**src/rtl/muldiv_pkg.sv**
```systemverilog
// muldiv_pkg
// Shared definitions for the RV32M multi-cycle multiply/divide block:
//   - ALUoperation encodings for the eight M-extension ops (1000..1111)
//   - FSM state enum used by muldiv_sequencer
//   - RISC-V special-case result constants
//   - a small helper that forms a two's-complement magnitude
package muldiv_pkg;

  localparam logic [3:0] OP_MUL    = 4'b1000;
  localparam logic [3:0] OP_MULH   = 4'b1001;
  localparam logic [3:0] OP_MULHSU = 4'b1010;
  localparam logic [3:0] OP_MULHU  = 4'b1011;
  localparam logic [3:0] OP_DIV    = 4'b1100;
  localparam logic [3:0] OP_DIVU   = 4'b1101;
  localparam logic [3:0] OP_REM    = 4'b1110;
  localparam logic [3:0] OP_REMU   = 4'b1111;

  typedef enum logic [1:0] {
    IDLE = 2'd0,
    CALC = 2'd1,
    FIX  = 2'd2,
    DONE = 2'd3
  } state_t;

  localparam logic [31:0] DIV0_QUOT = 32'hFFFFFFFF;
  localparam logic [31:0] INT_MIN   = 32'h80000000;

  // Absolute value of a 32-bit operand when it is to be treated as negative.
  // INT_MIN maps onto itself, which reads correctly as the unsigned 2^31.
  function automatic logic [31:0] magnitude(input logic [31:0] value, input logic neg);
    return neg ? (~value + 32'd1) : value;
  endfunction

endpackage

```
**src/rtl/muldiv_iter_core.sv**
```systemverilog
// muldiv_iter_core
// One combinational iteration of the shared multiply/divide datapath.
// The 64-bit accumulator is split as {high, low}:
//   multiply: high = partial product, low = remaining multiplier bits
//   divide:   high = partial remainder, low = dividend bits / quotient bits
// Ports:
//   acc      - current accumulator
//   operand  - multiplicand (multiply) or divisor (divide), both unsigned
//   div_mode - 1 selects the restoring-divide step, 0 the shift-add step
//   next_acc - accumulator after this iteration
module muldiv_iter_core #(
  parameter int XLEN = 32
) (
  input  logic [2*XLEN-1:0] acc,
  input  logic [XLEN-1:0]   operand,
  input  logic              div_mode,
  output logic [2*XLEN-1:0] next_acc
);

  logic [XLEN:0]   sum;
  logic [XLEN:0]   shifted_rem;
  logic            fits;
  logic [XLEN-1:0] diff;

  // The shifted remainder needs XLEN+1 bits for the compare, but whenever the
  // divisor fits the difference is below the divisor, so XLEN bits of the
  // subtraction are enough for the restored value.
  always_comb begin
    sum         = {1'b0, acc[2*XLEN-1:XLEN]} + {1'b0, operand};
    shifted_rem = acc[2*XLEN-1:XLEN-1];
    fits        = (shifted_rem >= {1'b0, operand});
    diff        = acc[2*XLEN-2:XLEN-1] - operand;
    next_acc    = '0;
    if (div_mode) begin
      if (fits) next_acc = {diff, acc[XLEN-2:0], 1'b1};
      else      next_acc = {acc[2*XLEN-2:0], 1'b0};
    end else if (acc[0]) begin
      next_acc = {sum, acc[XLEN-1:1]};
    end else begin
      next_acc = {1'b0, acc[2*XLEN-1:1]};
    end
  end

endmodule

```
**src/rtl/muldiv_sequencer.sv**
```systemverilog
// muldiv_sequencer
// Multi-cycle RV32M multiply/divide unit for the execute stage. Accepts one
// operation through a valid/ready handshake, iterates 32 times in CALC, applies
// sign correction in FIX and holds the result in DONE until acknowledged.
// Ports:
//   clk, rst     - clock (rising edge) and asynchronous active-high reset
//   in_valid_i   - operation request; in_ready_o is high only in IDLE
//   op_i         - ALUoperation code (1000..1111 legal, op_i[3]=0 illegal)
//   a_i, b_i     - rs1 / rs2 operands
//   flush_i      - pipeline redirect; aborts anything in flight
//   out_valid_o  - result_o / illegal_o are valid, held until out_ready_i
//   out_ready_i  - consumer accepts the result (only looked at in DONE)
//   result_o     - operation result
//   illegal_o    - result belongs to a non-M opcode (result is 0)
//   busy_o       - operation accepted and not yet consumed
module muldiv_sequencer
  import muldiv_pkg::*;
#(
  parameter int XLEN = 32,
  parameter int ITER = 32
) (
  input  logic            clk,
  input  logic            rst,
  input  logic            in_valid_i,
  output logic            in_ready_o,
  input  logic [3:0]      op_i,
  input  logic [XLEN-1:0] a_i,
  input  logic [XLEN-1:0] b_i,
  input  logic            flush_i,
  output logic            out_valid_o,
  input  logic            out_ready_i,
  output logic [XLEN-1:0] result_o,
  output logic            illegal_o,
  output logic            busy_o
);

  localparam int CW = $clog2(ITER);

  state_t            state;
  logic [CW-1:0]     cnt;
  logic [2*XLEN-1:0] acc;
  logic [XLEN-1:0]   operand;
  logic [3:0]        op_q;
  logic              sign_q;
  logic              special_q;
  logic              illegal_q;

  logic              a_neg;
  logic              b_neg;
  logic [XLEN-1:0]   a_mag;
  logic [XLEN-1:0]   b_mag;
  logic              sign_in;
  logic              special_in;
  logic              illegal_in;
  logic [XLEN-1:0]   special_res;

  logic [2*XLEN-1:0] next_acc;
  logic [2*XLEN-1:0] prod;
  logic [XLEN-1:0]   quot;
  logic [XLEN-1:0]   remd;
  logic [XLEN-1:0]   fix_result;

  // Request decode: operand signedness per op, the result sign, and the
  // RISC-V corner cases whose answer is known without iterating.
  always_comb begin
    a_neg = 1'b0;
    b_neg = 1'b0;
    case (op_i)
      OP_MULH, OP_DIV, OP_REM: begin
        a_neg = a_i[XLEN-1];
        b_neg = b_i[XLEN-1];
      end
      OP_MULHSU: a_neg = a_i[XLEN-1];
      default: ;
    endcase
    a_mag   = magnitude(a_i, a_neg);
    b_mag   = magnitude(b_i, b_neg);
    sign_in = (op_i == OP_REM) ? a_neg : (a_neg ^ b_neg);

    special_in  = 1'b0;
    illegal_in  = 1'b0;
    special_res = '0;
    if (!op_i[3]) begin
      special_in = 1'b1;
      illegal_in = 1'b1;
    end else if (op_i[2]) begin
      if (b_i == '0) begin
        special_in  = 1'b1;
        special_res = op_i[1] ? a_i : DIV0_QUOT;
      end else if (op_i == OP_DIV && a_i == INT_MIN && b_i == '1) begin
        special_in  = 1'b1;
        special_res = INT_MIN;
      end else if (op_i == OP_REM && a_i == INT_MIN && b_i == '1) begin
        special_in  = 1'b1;
        special_res = '0;
      end
    end
  end

  muldiv_iter_core #(.XLEN(XLEN)) u_core (
    .acc      (acc),
    .operand  (operand),
    .div_mode (op_q[2]),
    .next_acc (next_acc)
  );

  // Sign correction and result selection. Special cases carry their final
  // answer in the low accumulator half and bypass the correction.
  always_comb begin
    prod       = sign_q ? (~acc + 64'd1) : acc;
    quot       = sign_q ? (~acc[XLEN-1:0] + 32'd1) : acc[XLEN-1:0];
    remd       = sign_q ? (~acc[2*XLEN-1:XLEN] + 32'd1) : acc[2*XLEN-1:XLEN];
    fix_result = acc[XLEN-1:0];
    if (!special_q) begin
      case (op_q)
        OP_MUL:                       fix_result = prod[XLEN-1:0];
        OP_MULH, OP_MULHSU, OP_MULHU: fix_result = prod[2*XLEN-1:XLEN];
        OP_DIV, OP_DIVU:              fix_result = quot;
        OP_REM, OP_REMU:              fix_result = remd;
        default: ;
      endcase
    end
  end

  // Control FSM with registered handshake outputs. flush_i outranks every
  // state, including a request arriving in IDLE during the same cycle.
  always_ff @(posedge clk or posedge rst) begin
    if (rst) begin
      state       <= IDLE;
      cnt         <= '0;
      acc         <= '0;
      operand     <= '0;
      op_q        <= '0;
      sign_q      <= 1'b0;
      special_q   <= 1'b0;
      illegal_q   <= 1'b0;
      in_ready_o  <= 1'b1;
      out_valid_o <= 1'b0;
      result_o    <= '0;
      illegal_o   <= 1'b0;
      busy_o      <= 1'b0;
    end else if (flush_i) begin
      state       <= IDLE;
      cnt         <= '0;
      in_ready_o  <= 1'b1;
      out_valid_o <= 1'b0;
      busy_o      <= 1'b0;
    end else begin
      case (state)
        IDLE: begin
          if (in_valid_i) begin
            op_q       <= op_i;
            operand    <= b_mag;
            acc        <= {{XLEN{1'b0}}, (special_in ? special_res : a_mag)};
            sign_q     <= special_in ? 1'b0 : sign_in;
            special_q  <= special_in;
            illegal_q  <= illegal_in;
            cnt        <= '0;
            in_ready_o <= 1'b0;
            busy_o     <= 1'b1;
            state      <= special_in ? FIX : CALC;
          end
        end
        CALC: begin
          acc <= next_acc;
          cnt <= cnt + CW'(1);
          if (cnt == CW'(ITER - 1)) state <= FIX;
        end
        FIX: begin
          result_o    <= fix_result;
          illegal_o   <= illegal_q;
          out_valid_o <= 1'b1;
          state       <= DONE;
        end
        DONE: begin
          if (out_ready_i) begin
            out_valid_o <= 1'b0;
            in_ready_o  <= 1'b1;
            busy_o      <= 1'b0;
            state       <= IDLE;
          end
        end
        default: state <= IDLE;
      endcase
    end
  end

endmodule

```
**config.mk**
```make
export PLATFORM = ihp-sg13g2
export DESIGN_NAME = muldiv_sequencer
export DESIGN_NICKNAME = d
export VERILOG_FILES = /design/src/rtl/muldiv_pkg.sv /design/src/rtl/muldiv_iter_core.sv /design/src/rtl/muldiv_sequencer.sv
export SDC_FILE = /design/constraint.sdc
export NUM_CORES = 1
export LEC_CHECK = 0
export BUFFER_PORTS_ARGS = -buffer_cell sg13g2_buf_2
export CAP_MARGIN = 30
export CORE_MARGIN = 35
export CORE_UTILIZATION = 31
export DETAILED_ROUTE_END_ITERATION = 8
export GPL_TIMING_DRIVEN = 0
export PLACE_DENSITY = 0.46
export SLEW_MARGIN = 10
export SYNTH_ARGS = -nofsm -noshare
export SYNTH_HDL_FRONTEND = slang
export SYNTH_SLANG_ARGS = --single-unit
export TNS_END_PERCENT = 10
```
**constraint.sdc**
```tcl
create_clock -name clk -period 7.4 [get_ports clk]
set_input_delay 0 -clock clk [delete_from_list [all_inputs] [get_ports clk]]
set_output_delay 0 -clock clk [all_outputs]
set_load 0.03 [all_outputs]
```
==> results of run 1 <==
-- per-layer routing --
metal	part of all wire [%]	up-vias
Metal1	-	8108
Metal4	3.3	6
Metal5	0.035	-
Metal3	51	455
Metal2	46	7701
-- cells in the mapped netlist --
| library cell | number | area (sq um) |
|---|---|---|
| a21o_1 | 47 | 597 |
| a21oi_1 | 151 | 1370 |
| a221oi_1 | 53 | 769 |
| a22oi_1 | 85 | 922 |
| and2_1 | 32 | 290 |
| and3_1 | 15 | 191 |
| and4_1 | 2 | 29.0 |
| buf_1 | 239 | 1730 |
| buf_2 | 32 | 290 |
| buf_4 | 20 | 290 |
| buf_8 | 5 | 118 |
| dfrbpq_1 | 146 | 7150 |
| inv_1 | 86 | 468 |
| mux2_1 | 13 | 236 |
| nand2_1 | 238 | 1730 |
| nand2_2 | 2 | 21.8 |
| nand2b_1 | 55 | 499 |
| nand3_1 | 57 | 517 |
| nand3b_1 | 14 | 178 |
| nand4_1 | 18 | 196 |
| nor2_1 | 155 | 1120 |
| nor2_2 | 3 | 32.7 |
| nor2b_1 | 38 | 345 |
| nor3_1 | 81 | 735 |
| nor3_2 | 3 | 49.0 |
| nor4_1 | 20 | 218 |
| nor4_2 | 6 | 131 |
| o21ai_1 | 303 | 2750 |
| or2_1 | 11 | 99.8 |
| or3_1 | 13 | 165 |
| or4_1 | 7 | 102 |
| xnor2_1 | 128 | 1860 |
| xor2_1 | 49 | 711 |
-- metrics by stage --
stage                     instances  total power [mW]
after floorplan                2127              3.69
after global placement         2208              4.54
after detailed placement       2373              4.72
after CTS                      2476              6.08
after global routing           2505              6.51
final                          2505              6.11
-- worst max-delay path by stage --
stage | start | to | slack (ns) | depth (start not counted)
6_report | acc[0]$_DFFE_PP0P_ | result_o[8]$_DFFE_PP0P_ | 3.49 | 24
5_1_grt | acc[33]$_DFFE_PP0P_ | acc[49]$_DFFE_PP0P_ | 3.08 | 24
4_1_cts | acc[0]$_DFFE_PP0P_ | result_o[8]$_DFFE_PP0P_ | 3.54 | 24
3_5_place_dp | acc[0]$_DFFE_PP0P_ | result_o[8]$_DFFE_PP0P_ | 3.50 | 24
3_3_place_gp | rst | result_o[9]$_DFFE_PP0P_ | 3.23 | 2
2_1_floorplan | rst | acc[0]$_DFFE_PP0P_ | 4.70 | 1
-- layout by cell type, fill, tap and decap left out, types with 5 or more instances in the layout --
cell type	Yosys	final
buf_1	239	404
o21ai_1	303	303
nand2_1	238	238
nor2_1	155	155
a21oi_1	151	151
dfrbpq_1	146	146
xnor2_1	128	128
buf_2	32	113
inv_1	86	100
a22oi_1	85	85
nor3_1	81	81
dlygate4sd3_1	0	69
nand3_1	57	57
nand2b_1	55	55
a221oi_1	53	53
xor2_1	49	49
buf_16	0	49
a21o_1	47	47
nor2b_1	38	38
and2_1	32	32
buf_4	20	20
nor4_1	20	20
nand4_1	18	18
and3_1	15	15
nand3b_1	14	14
or3_1	13	13
mux2_1	13	13
or2_1	11	11
or4_1	7	7
nor4_2	6	6
buf_8	5	5
-- cell families (layout without fill, tap and decap cells) --
logic type / count (synthesis) / after routing / share of synthesized area [%]
AND/OR/NAND/NOR: 770 / 770 / 25.7
AO/OA/AOI/OAI: 639 / 639 / 24.7
buffers and inverters: 382 / 760 / 11.2
XOR/XNOR: 177 / 177 / 9.91
flip-flops: 146 / 146 / 27.6
multiplexers: 13 / 13 / 0.910
-- critical path: stages, from the launching register on --
cell and delay [ns]:
dfrbpq_1 0.16, buf_4 0.10, or3_1 0.16, buf_4 0.09, or4_1 0.19, buf_4 0.10, nor4_2 0.25, nand4_1 0.27
nand2b_1 0.14, buf_4 0.09, nand2b_1 0.09, buf_4 0.10, or3_1 0.13, buf_4 0.09, nor4_2 0.33, nor2_2 0.21
nand2_2 0.08, buf_8 0.08, buf_1 0.20, buf_8 0.13, buf_1 0.21, o21ai_1 0.08, a221oi_1 0.26, o21ai_1 0.16
o21ai_1 0.10
-- power breakdown --
part	switching [mW]	internal, mW
clock	0.363	0.965
sequential	0.0709	1.53
combinational	2.07	1.11
total	2.51	3.61
-- flip-flops by register name, indices dropped and copies added, names as in the netlist, 2 cells and up --
signal    count
acc          64
cnt           5
op_q          4
operand      32
result_o     32
state         2
-- final cells by class --
class / count / area share, %
multi-input cells: 1599 / 50.7
clock buffers: 49 / 7.11
repair buffers: 315 / 9.78
inverters: 86 / 1.50
clock inverters: 14 / 0.244
plain buffers: 296 / 7.78
flip-flops and latches: 146 / 22.9
==> metrics.cfg, run 1 <==
[finish]
final_layout_size_suffix_gt1_share_pct=8.02
multi_input_area_sq_um=15900
register_area_sq_um=7150
fin_util_pct=38.2
fill_cells=5432
syn_to_final_growth_pct=20.7
n_antenna_cell=0
nets=2566
design_area_sq_um=31300

[route]
via_per_inst=6.50
metal3_length_um=45400
wl_per_cell_um=35.4
wl_metal4_um=2940
drc=0
drtIter0Drc=914
drt_pass1_iterations=5
wl_metal2_um=40400
ant_nets=0
drt-total-wl_um=88800
vias=16300

[setup_path]
crit_arrival_ns=4.12
rr_endpoint=result_o[8]$_DFFE_PP0P_
required_ns=7.61
crit_path_end_kind=flop
critPathLaunchType=flop
cp_max_fo=8
r2r-start=acc[0]$_DFFE_PP0P_
crit_type=reg2reg
ff2ff_path_depth=24
reg2reg_slack_ns=3.49

[clock_network]
numCtsBuffers=49
cts.path.max_buffers=3
cts-hold-fix-buffers=40
clk_pin_slew_ns=0.02
cts_tree=done
clockRootBuffer=buf_16
clk_latency_ns=0.34
postCtsSetupBuffers=0
htreeDepth=5
clkSinkCount=146
cts-resized-gates=0

[timing]
finalHoldViolations=0
max_freq_mhz=256
setup_viol=0
rsz0062_at_grt=false
fin_ws_ns=3.49
fin_crit_ns=3.91
tightest_slew_ns=0.501
fanout_violations=1
setup-tns-final_ns=0
hold-worst-slack_ns=0.117
max_slew_margin_pct=80.0
report.final.slew_viol_count=0
period_share_pct=52.8
fin_skew_ns=0.0506

[global_routing]
grt_max_degree=17
antenna_found_initial=0
grt_util_metal2_pct=19.1
grt_usage_pct=8.91
grt_overflow=0
grt_pass1_wl_um=128000
grtUsagemetal3_pct=16.6
grt_pass1_vias=16500
top_usage_layer=Metal2
grtUsagemetal4_pct=0.127

[place]
dpl_cell_area_sq_um=27900
port-buffer-count=81
place_hpwl_um=73500
pre_cts_ws_ns=3.50
gp_congestion=0.518

[logic_synthesis]
yosys_warnings=1
ys_seq_elements=146
ys_seq_area_share_pct=27.6
synth_cell_types=33
syn-cell-area_sq_um=25900
synth.avg_cell_area_sq_um=12.2
synthesis.nets=2200
syn-instance-count=2127

[floorplanning]
ios=109
initial_utilization_pct=31.6
core_area_sq_um=81900
core.rowCount=75
die_w_um=359
taps=0
die_h_um=359
dieArea_sq_um=129000

[flow_run]
maxCapViolCount=0

[pwr]
ir_drop_uv=4100
p_leak_nw=3320
p_per_area_nw_per_um2=195

[min_path]
hold_depth=3
hold_class=in2reg
hold_path_end=operand[30]$_DFFE_PP0P_
hp-start=b_i[30]

[outcome]
violations=fanout limit
status=finished, violations left

Note: power is estimated with default switching activity, not from simulation.
==> run 2: changes to the inputs <==
PLACE_DENSITY = 0.48   (was 0.46)
clock period = 3.3 ns   (was 7.4 ns; I/O delays follow)
==> metrics.cfg, run 2 (same netlist as run 1, synthesis figures left out) <==
[clock_network]
clockRootBuffer=buf_16
htreeDepth=5  ; unchanged
numCtsBuffers=49  ; unchanged
clk_latency_ns=0.31  ; -0.03 ns
clk_pin_slew_ns=0.02  ; about the same
cts.path.max_buffers=3  ; unchanged
clkSinkCount=146  ; unchanged
cts_tree=done

[timing]
tightest_slew_ns=0.366  ; -0.135 ns
setup_viol=0  ; unchanged
report.final.slew_viol_count=0  ; unchanged
rsz0062_at_grt=true
period_share_pct=98.1  ; +45 points
fin_skew_ns=0.0110  ; -0.0395 ns
fanout_violations=1  ; unchanged
fin_ws_ns=0.0627  ; -3.43 ns
max_slew_margin_pct=85.4  ; +5.4 points
finalHoldViolations=0  ; unchanged
fin_crit_ns=3.24  ; -0.672 ns
max_freq_mhz=309  ; +21%

[setup_path]
r2r-start=acc[0]$_DFFE_PP0P_
cp_max_fo=8  ; unchanged
ff2ff_path_depth=23  ; -4.2%
crit_arrival_ns=3.42  ; -0.70 ns
rr_endpoint=result_o[13]$_DFFE_PP0P_
critPathLaunchType=flop
crit_path_end_kind=flop
reg2reg_slack_ns=0.06  ; -3.43 ns
crit_type=reg2reg
required_ns=3.49  ; -4.12 ns

[finish]
nets=2549  ; -0.66%
syn_to_final_growth_pct=20.0
reg_top3=acc: 64 flops, operand: 32 flops, result_o: 32 flops
layout_common_cells=buf_1, o21ai_1, nand2_1, nor2_1, a21oi_1
final_layout_size_suffix_gt1_share_pct=9.36  ; +1.3 points
largest_reg_flops=64  ; unchanged
n_antenna_cell=0  ; unchanged
layout.cells.non_filler=2488  ; -0.68%
final_common_cell=buf_1
largest-register=acc

[floorplanning]
dieArea_sq_um=129000  ; unchanged
die_w_um=359  ; unchanged
die_h_um=359  ; unchanged
taps=0  ; unchanged
core_area_sq_um=81900  ; unchanged
initial_utilization_pct=31.6  ; unchanged
ios=109  ; unchanged
core.rowCount=75  ; unchanged

[route]
drt_pass1_iterations=5  ; unchanged
wl_metal2_um=40800  ; +0.84%
via_per_inst=6.57  ; +1.1%
wl_per_cell_um=35.4  ; -0.16%
ant_nets=0  ; unchanged
vias=16300  ; +0.40%
metal3_length_um=42800  ; -5.7%
drc=0  ; unchanged
drt-total-wl_um=88000  ; -0.84%
wl_metal4_um=4210  ; +43%
drtIter0Drc=1018  ; +11%

[min_path]
hold_class=in2reg
hp-start=a_i[0]
hold_path_end=acc[0]$_DFFE_PP0P_
hold_depth=4  ; +1

[pwr]
pwr-share-comb_pct=52.2  ; +0.2 points
p_per_area_nw_per_um2=443  ; +130%
clkPwrFrac_pct=21.8  ; about the same
ir_drop_uv=23800  ; +480%
p_leak_nw=3320  ; about the same
power_mw=13.8  ; +130%
p_sw_mw=5.62  ; +120%
p_int_mw=8.15  ; +130%
sequentialPowerShare_pct=26.0  ; -0.2 points
swShare_pct=40.8  ; -0.17 points

[global_routing]
antenna_found_initial=0  ; unchanged
grt_overflow=0  ; unchanged
grt_max_degree=17  ; unchanged
grt_usage_pct=8.85  ; -0.066 points
grt_pass1_wl_um=127000  ; -0.77%
grt_pass1_vias=16400  ; -0.61%

[place]
gp_congestion=0.523  ; +1.1%
dp_cells=2371  ; -0.084%
place_hpwl_um=72600  ; -1.2%
pre_cts_ws_ns=-0.629  ; -4.13 ns
port-buffer-count=81  ; unchanged

[outcome]
status=finished, violations left
violations=fanout limit

[flow_run]
maxCapViolCount=0  ; unchanged

==> run 2: changes by cell type in the layout (fill, tap and decap cells not counted), moves of 5 or more <==
cell,delta
buf_8,+7
buf_2,+10
buf_1,-9
dlygate4sd3_1,-30
buf_4,+5
==> run 2: power groups by stage <==
stage / Sequential (mW) / Combinational, mW / Clock, mW
2_1_floorplan: 3.73 / 4.54 / 0
3_3_place_gp: 3.63 / 6.49 / 0
3_5_place_dp: 3.61 / 6.92 / 0
4_1_cts: 3.59 / 7.01 / 3.02
5_1_grt: 3.64 / 7.88 / 3.11
6_report: 3.59 / 7.19 / 3.00
==> run 2: worst max-delay path: stages (launching register included) <==
cell and delay (ns):
dfrbpq_1 0.18, buf_8 0.09, or3_1 0.15, buf_4 0.09, or4_1 0.19, buf_4 0.10
nor4_2 0.22, nand4_1 0.18, nand2b_1 0.12, buf_4 0.09, nand2b_1 0.08, buf_4 0.10
or3_1 0.13, buf_4 0.08, nor4_2 0.11, buf_2 0.14, nor2_2 0.09, nand2_2 0.06
buf_8 0.08, buf_8 0.08, and3_1 0.12, o21ai_1 0.11, a221oi_1 0.36, a21o_1 0.15
==> run 2: worst max path at each step <==
stage,startpoint,end,depth (start not counted)
floorplan,rst,acc[0]$_DFFE_PP0P_,1
global placement,rst,result_o[1]$_DFFE_PP0P_,2
detailed placement,acc[33]$_DFFE_PP0P_,acc[39]$_DFFE_PP0P_,24
CTS,acc[0]$_DFFE_PP0P_,result_o[13]$_DFFE_PP0P_,24
global route,acc[1]$_DFFE_PP0P_,result_o[8]$_DFFE_PP0P_,25
finish,acc[0]$_DFFE_PP0P_,result_o[13]$_DFFE_PP0P_,23
==> run 2: timing repair <==
action / CTS / global route
gates resized for setup: 13 / 32
endpoints found under the hold margin: 40 / 0
hold buffers: 39 / 0
pin swaps: 5 / 15
setup endpoints to repair: 44 / 66
setup buffers: 4 / 11
==> run 2: cell type report <==
class                           count  area, sq um
Buffer                            296         2480
Clock buffer                       49         2220
Clock inverter                     14         76.2
Fill cell                        5434        50800
Inverter                           86          470
Multi-Input combinational cell   1599        15900
Sequential cell                   146         7150
Timing Repair Buffer              298         2790
==> run 2: metal layers <==
layer	GRT usage, %	part of all wire (%)	vias up
Metal5	0.0398	0.29	-
Metal4	0.245	4.8	16
Metal3	15.7	49	619
Metal2	19.8	46	7634
Metal1	-	-	8066
==> run 2: per-stage QoR <==
step	TNS, ns	hold WS [ns]	cell area (sq um)	utilization (%)
3_5_place_dp	-17.12	0.227	27800	34.0
4_1_cts	0	0.00143	30900	37.7
3_3_place_gp	-112.48	0.222	26700	32.5
6_report	0	0.0394	31100	38.0
2_1_floorplan	0	0.147	25900	-
5_1_grt	-0.175	0.0162	31100	38.0
==> run 3: changes to the inputs <==
--- a/config.mk
+++ b/config.mk
@@ -9,8 +9,8 @@
 export CAP_MARGIN = 30
 export CORE_MARGIN = 35
-export CORE_UTILIZATION = 31
+export CORE_UTILIZATION = 45
 export DETAILED_ROUTE_END_ITERATION = 8
 export GPL_TIMING_DRIVEN = 0
-export PLACE_DENSITY = 0.48
+export PLACE_DENSITY = 0.65
 export SLEW_MARGIN = 10
 export SYNTH_ARGS = -nofsm -noshare
==> constraint.sdc (replaced) <==
create_clock -name clk -period 3.3 [get_ports clk]
set_input_delay 0.33 -clock clk [delete_from_list [all_inputs] [get_ports clk]]
set_output_delay 0.33 -clock clk [all_outputs]
set_load 0.03 [all_outputs]
==> metrics.cfg, run 3 (same netlist as run 1, synthesis figures left out) <==
[outcome]
status=finished, violations left
violations=fanout limit

[finish]
final_common_cell=buf_1
largest_reg_flops=64  ; unchanged
final_layout_size_suffix_gt1_share_pct=9.39  ; +0.021 points
nets=2522  ; -1.1%
syn_to_final_growth_pct=15.0
reg_top3=acc: 64 flops, operand: 32 flops, result_o: 32 flops
layout.cells.non_filler=2461  ; -1.1%
n_antenna_cell=0  ; unchanged
design_area_sq_um=29800  ; -4.2%
largest-register=acc
fill_cells=3427  ; -37%
layout_common_cells=buf_1, o21ai_1, nand2_1, nor2_1, a21oi_1
fin_util_pct=53.1  ; +15 points

[clock_network]
clk_latency_ns=0.39  ; +0.08 ns
cts-hold-fix-buffers=0  ; -100%
numCtsBuffers=49  ; unchanged
clockRootBuffer=buf_8
htreeDepth=5  ; unchanged
cts_tree=done
cts.path.max_buffers=3  ; unchanged
clk_pin_slew_ns=0.02  ; about the same
clkSinkCount=146  ; unchanged

[place]
port-buffer-count=81  ; unchanged
dp_cells=2374  ; +0.13%
dpl_cell_area_sq_um=27900  ; about the same
place_hpwl_um=65500  ; -9.8%
gp_congestion=0.532  ; +1.7%

[global_routing]
grt_pass1_wl_um=118000  ; -7.4%
antenna_found_initial=0  ; unchanged
grt_usage_pct=10.5  ; +1.7 points
grt_overflow=0  ; unchanged
grt_max_degree=17  ; unchanged
grt_pass1_vias=15900  ; -3.2%

[setup_path]
critPathLaunchType=input port
crit_type=in2reg
cp_max_fo=8  ; unchanged
critPathBufInv=10  ; +1
crit_path_cell_trace=buf_4 > or4_1 > buf_2 > nor4_2 > nand4_1 > nand2b_1 > or4_1 > buf_2 > nor4_2 > nand3b_1 > buf_4 > or3_1 > buf_4 > nor4_2 > buf_2 > o21ai_1 > and2_1 > buf_4 > buf_2 > buf_8 > buf_2 > a22oi_1 > a221oi_1 > a21o_1
critPathSlowestCell=or4_1
crit_family=simple AND/OR/NAND/NOR gates
required_ns=3.56  ; +0.07 ns
critPathMaxStageDelay_ns=0.20  ; -0.16 ns
crit_path_end_kind=flop
crit_top_cell=buf_2
crit_arrival_ns=3.45  ; +0.03 ns

[floorplanning]
initial_utilization_pct=46.2  ; +15 points
core_area_sq_um=56100  ; -31%
core.rowCount=62  ; -17%
dieArea_sq_um=96100  ; -25%
taps=0  ; unchanged
die_h_um=310  ; -14%
die_w_um=310  ; -14%
ios=109  ; unchanged

[timing]
rsz0062_at_grt=true
max_slew_margin_pct=87.4  ; +2.0 points
tightest_slew_ns=0.316  ; -0.0499 ns
fin_crit_ns=3.19  ; -0.0443 ns
fanout_violations=1  ; unchanged
period_share_pct=96.8  ; -1.3 points
max_freq_mhz=313  ; +1.4%
setup_viol=0  ; unchanged
fin_skew_ns=0.0164  ; +0.00541 ns
report.final.slew_viol_count=0  ; unchanged
finalHoldViolations=0  ; unchanged

[route]
drt_pass1_iterations=5  ; unchanged
vias=16800  ; +2.5%
drtIter0Drc=1327  ; +30%
drc=0  ; unchanged
drt-total-wl_um=80600  ; -8.4%
wl_per_cell_um=32.8  ; -7.4%
ant_nets=0  ; unchanged
via_per_inst=6.81  ; +3.7%

[pwr]
ir_drop_uv=9450  ; -60%
p_per_area_nw_per_um2=431  ; -2.7%
p_leak_nw=1780  ; -47%

[flow_run]
maxCapViolCount=0  ; unchanged

[min_path]
hold_class=in2reg

[run 3: changes by cell type in the layout (fill, tap and decap cells not counted), moves of 2 or more]
cell           previous run  this run
dlygate4sd3_1            39         0
dfrbpq_1                146       143
buf_16                   49        16
dfrbpq_2                  0         3
buf_1                   395       411
buf_2                   123       121
buf_8                    12        44
[run 3: through the flow]
step | TNS (ns) | hold slack [ns] | setup WS (ns) | power [mW]
floorplan | 0 | 0.271 | 0.273 | 8.27
global placement | -129.52 | 0.272 | -0.969 | 9.91
detailed placement | -17.34 | 0.277 | -0.518 | 10.4
CTS | -0.0112 | 0.131 | -0.0112 | 12.6
global route | -0.195 | 0.131 | -0.0471 | 13.6
finish | 0 | 0.162 | 0.107 | 12.8
[run 3: layout make-up]
cell class / count / area, sq um / share of cell area [%]
multi-input cells: 1599 / 15900 / 53.4
repair buffers: 277 / 2270 / 7.61
flip-flops and latches: 146 / 7160 / 24.0
clock inverters: 14 / 76.2 / 0.256
plain buffers: 290 / 2420 / 8.11
clock buffers: 49 / 1500 / 5.04
inverters: 86 / 470 / 1.58
[run 3: worst paths after layout]
| check | end | slack (ns) | startpoint | depth (start not counted) |
|---|---|---|---|---|
| min | op_q[2]$_DFFE_PP0P_ | 0.16 | op_i[2] | 3 |
| max reg2reg | result_o[15]$_DFFE_PP0P_ | 0.12 | acc[0]$_DFFE_PP0P_ | 20 |
| min reg2reg | result_o[8]$_DFFE_PP0P_ | 0.28 | result_o[8]$_DFFE_PP0P_ | 2 |
| min in group asynchronous | operand[8]$_DFFE_PP0P_ | 0.54 | rst | 4 |
| max | acc[15]$_DFFE_PP0P_ | 0.11 | b_i[1] | 24 |
| max in group asynchronous | acc[33]$_DFFE_PP0P_ | 2.00 | rst | 7 |
[run 3: what timing repair did]
item,in CTS,in global routing
setup buffers,3,27
setup endpoints to repair,43,75
gates resized for setup,10,37
pin swaps,8,23
[run 3: metal layers]
layer	track usage, %	share of wire (%)	wire length, um
Metal5	0.0877	0.47	380
Metal3	18.4	48	38900
Metal4	0.678	8.1	6520
Metal2	23.4	43	34800
[run 3: worst min-delay path, stage by stage]
cell and delay, ns:
buf_1 0.08, nand2_1 0.05, o21ai_1 0.04
[run 3: power by group]
part           internal [mW]  switching [mW]
clock network           1.45           0.709
logic                   2.53            4.54
registers               3.43           0.178
total                   7.41            5.42
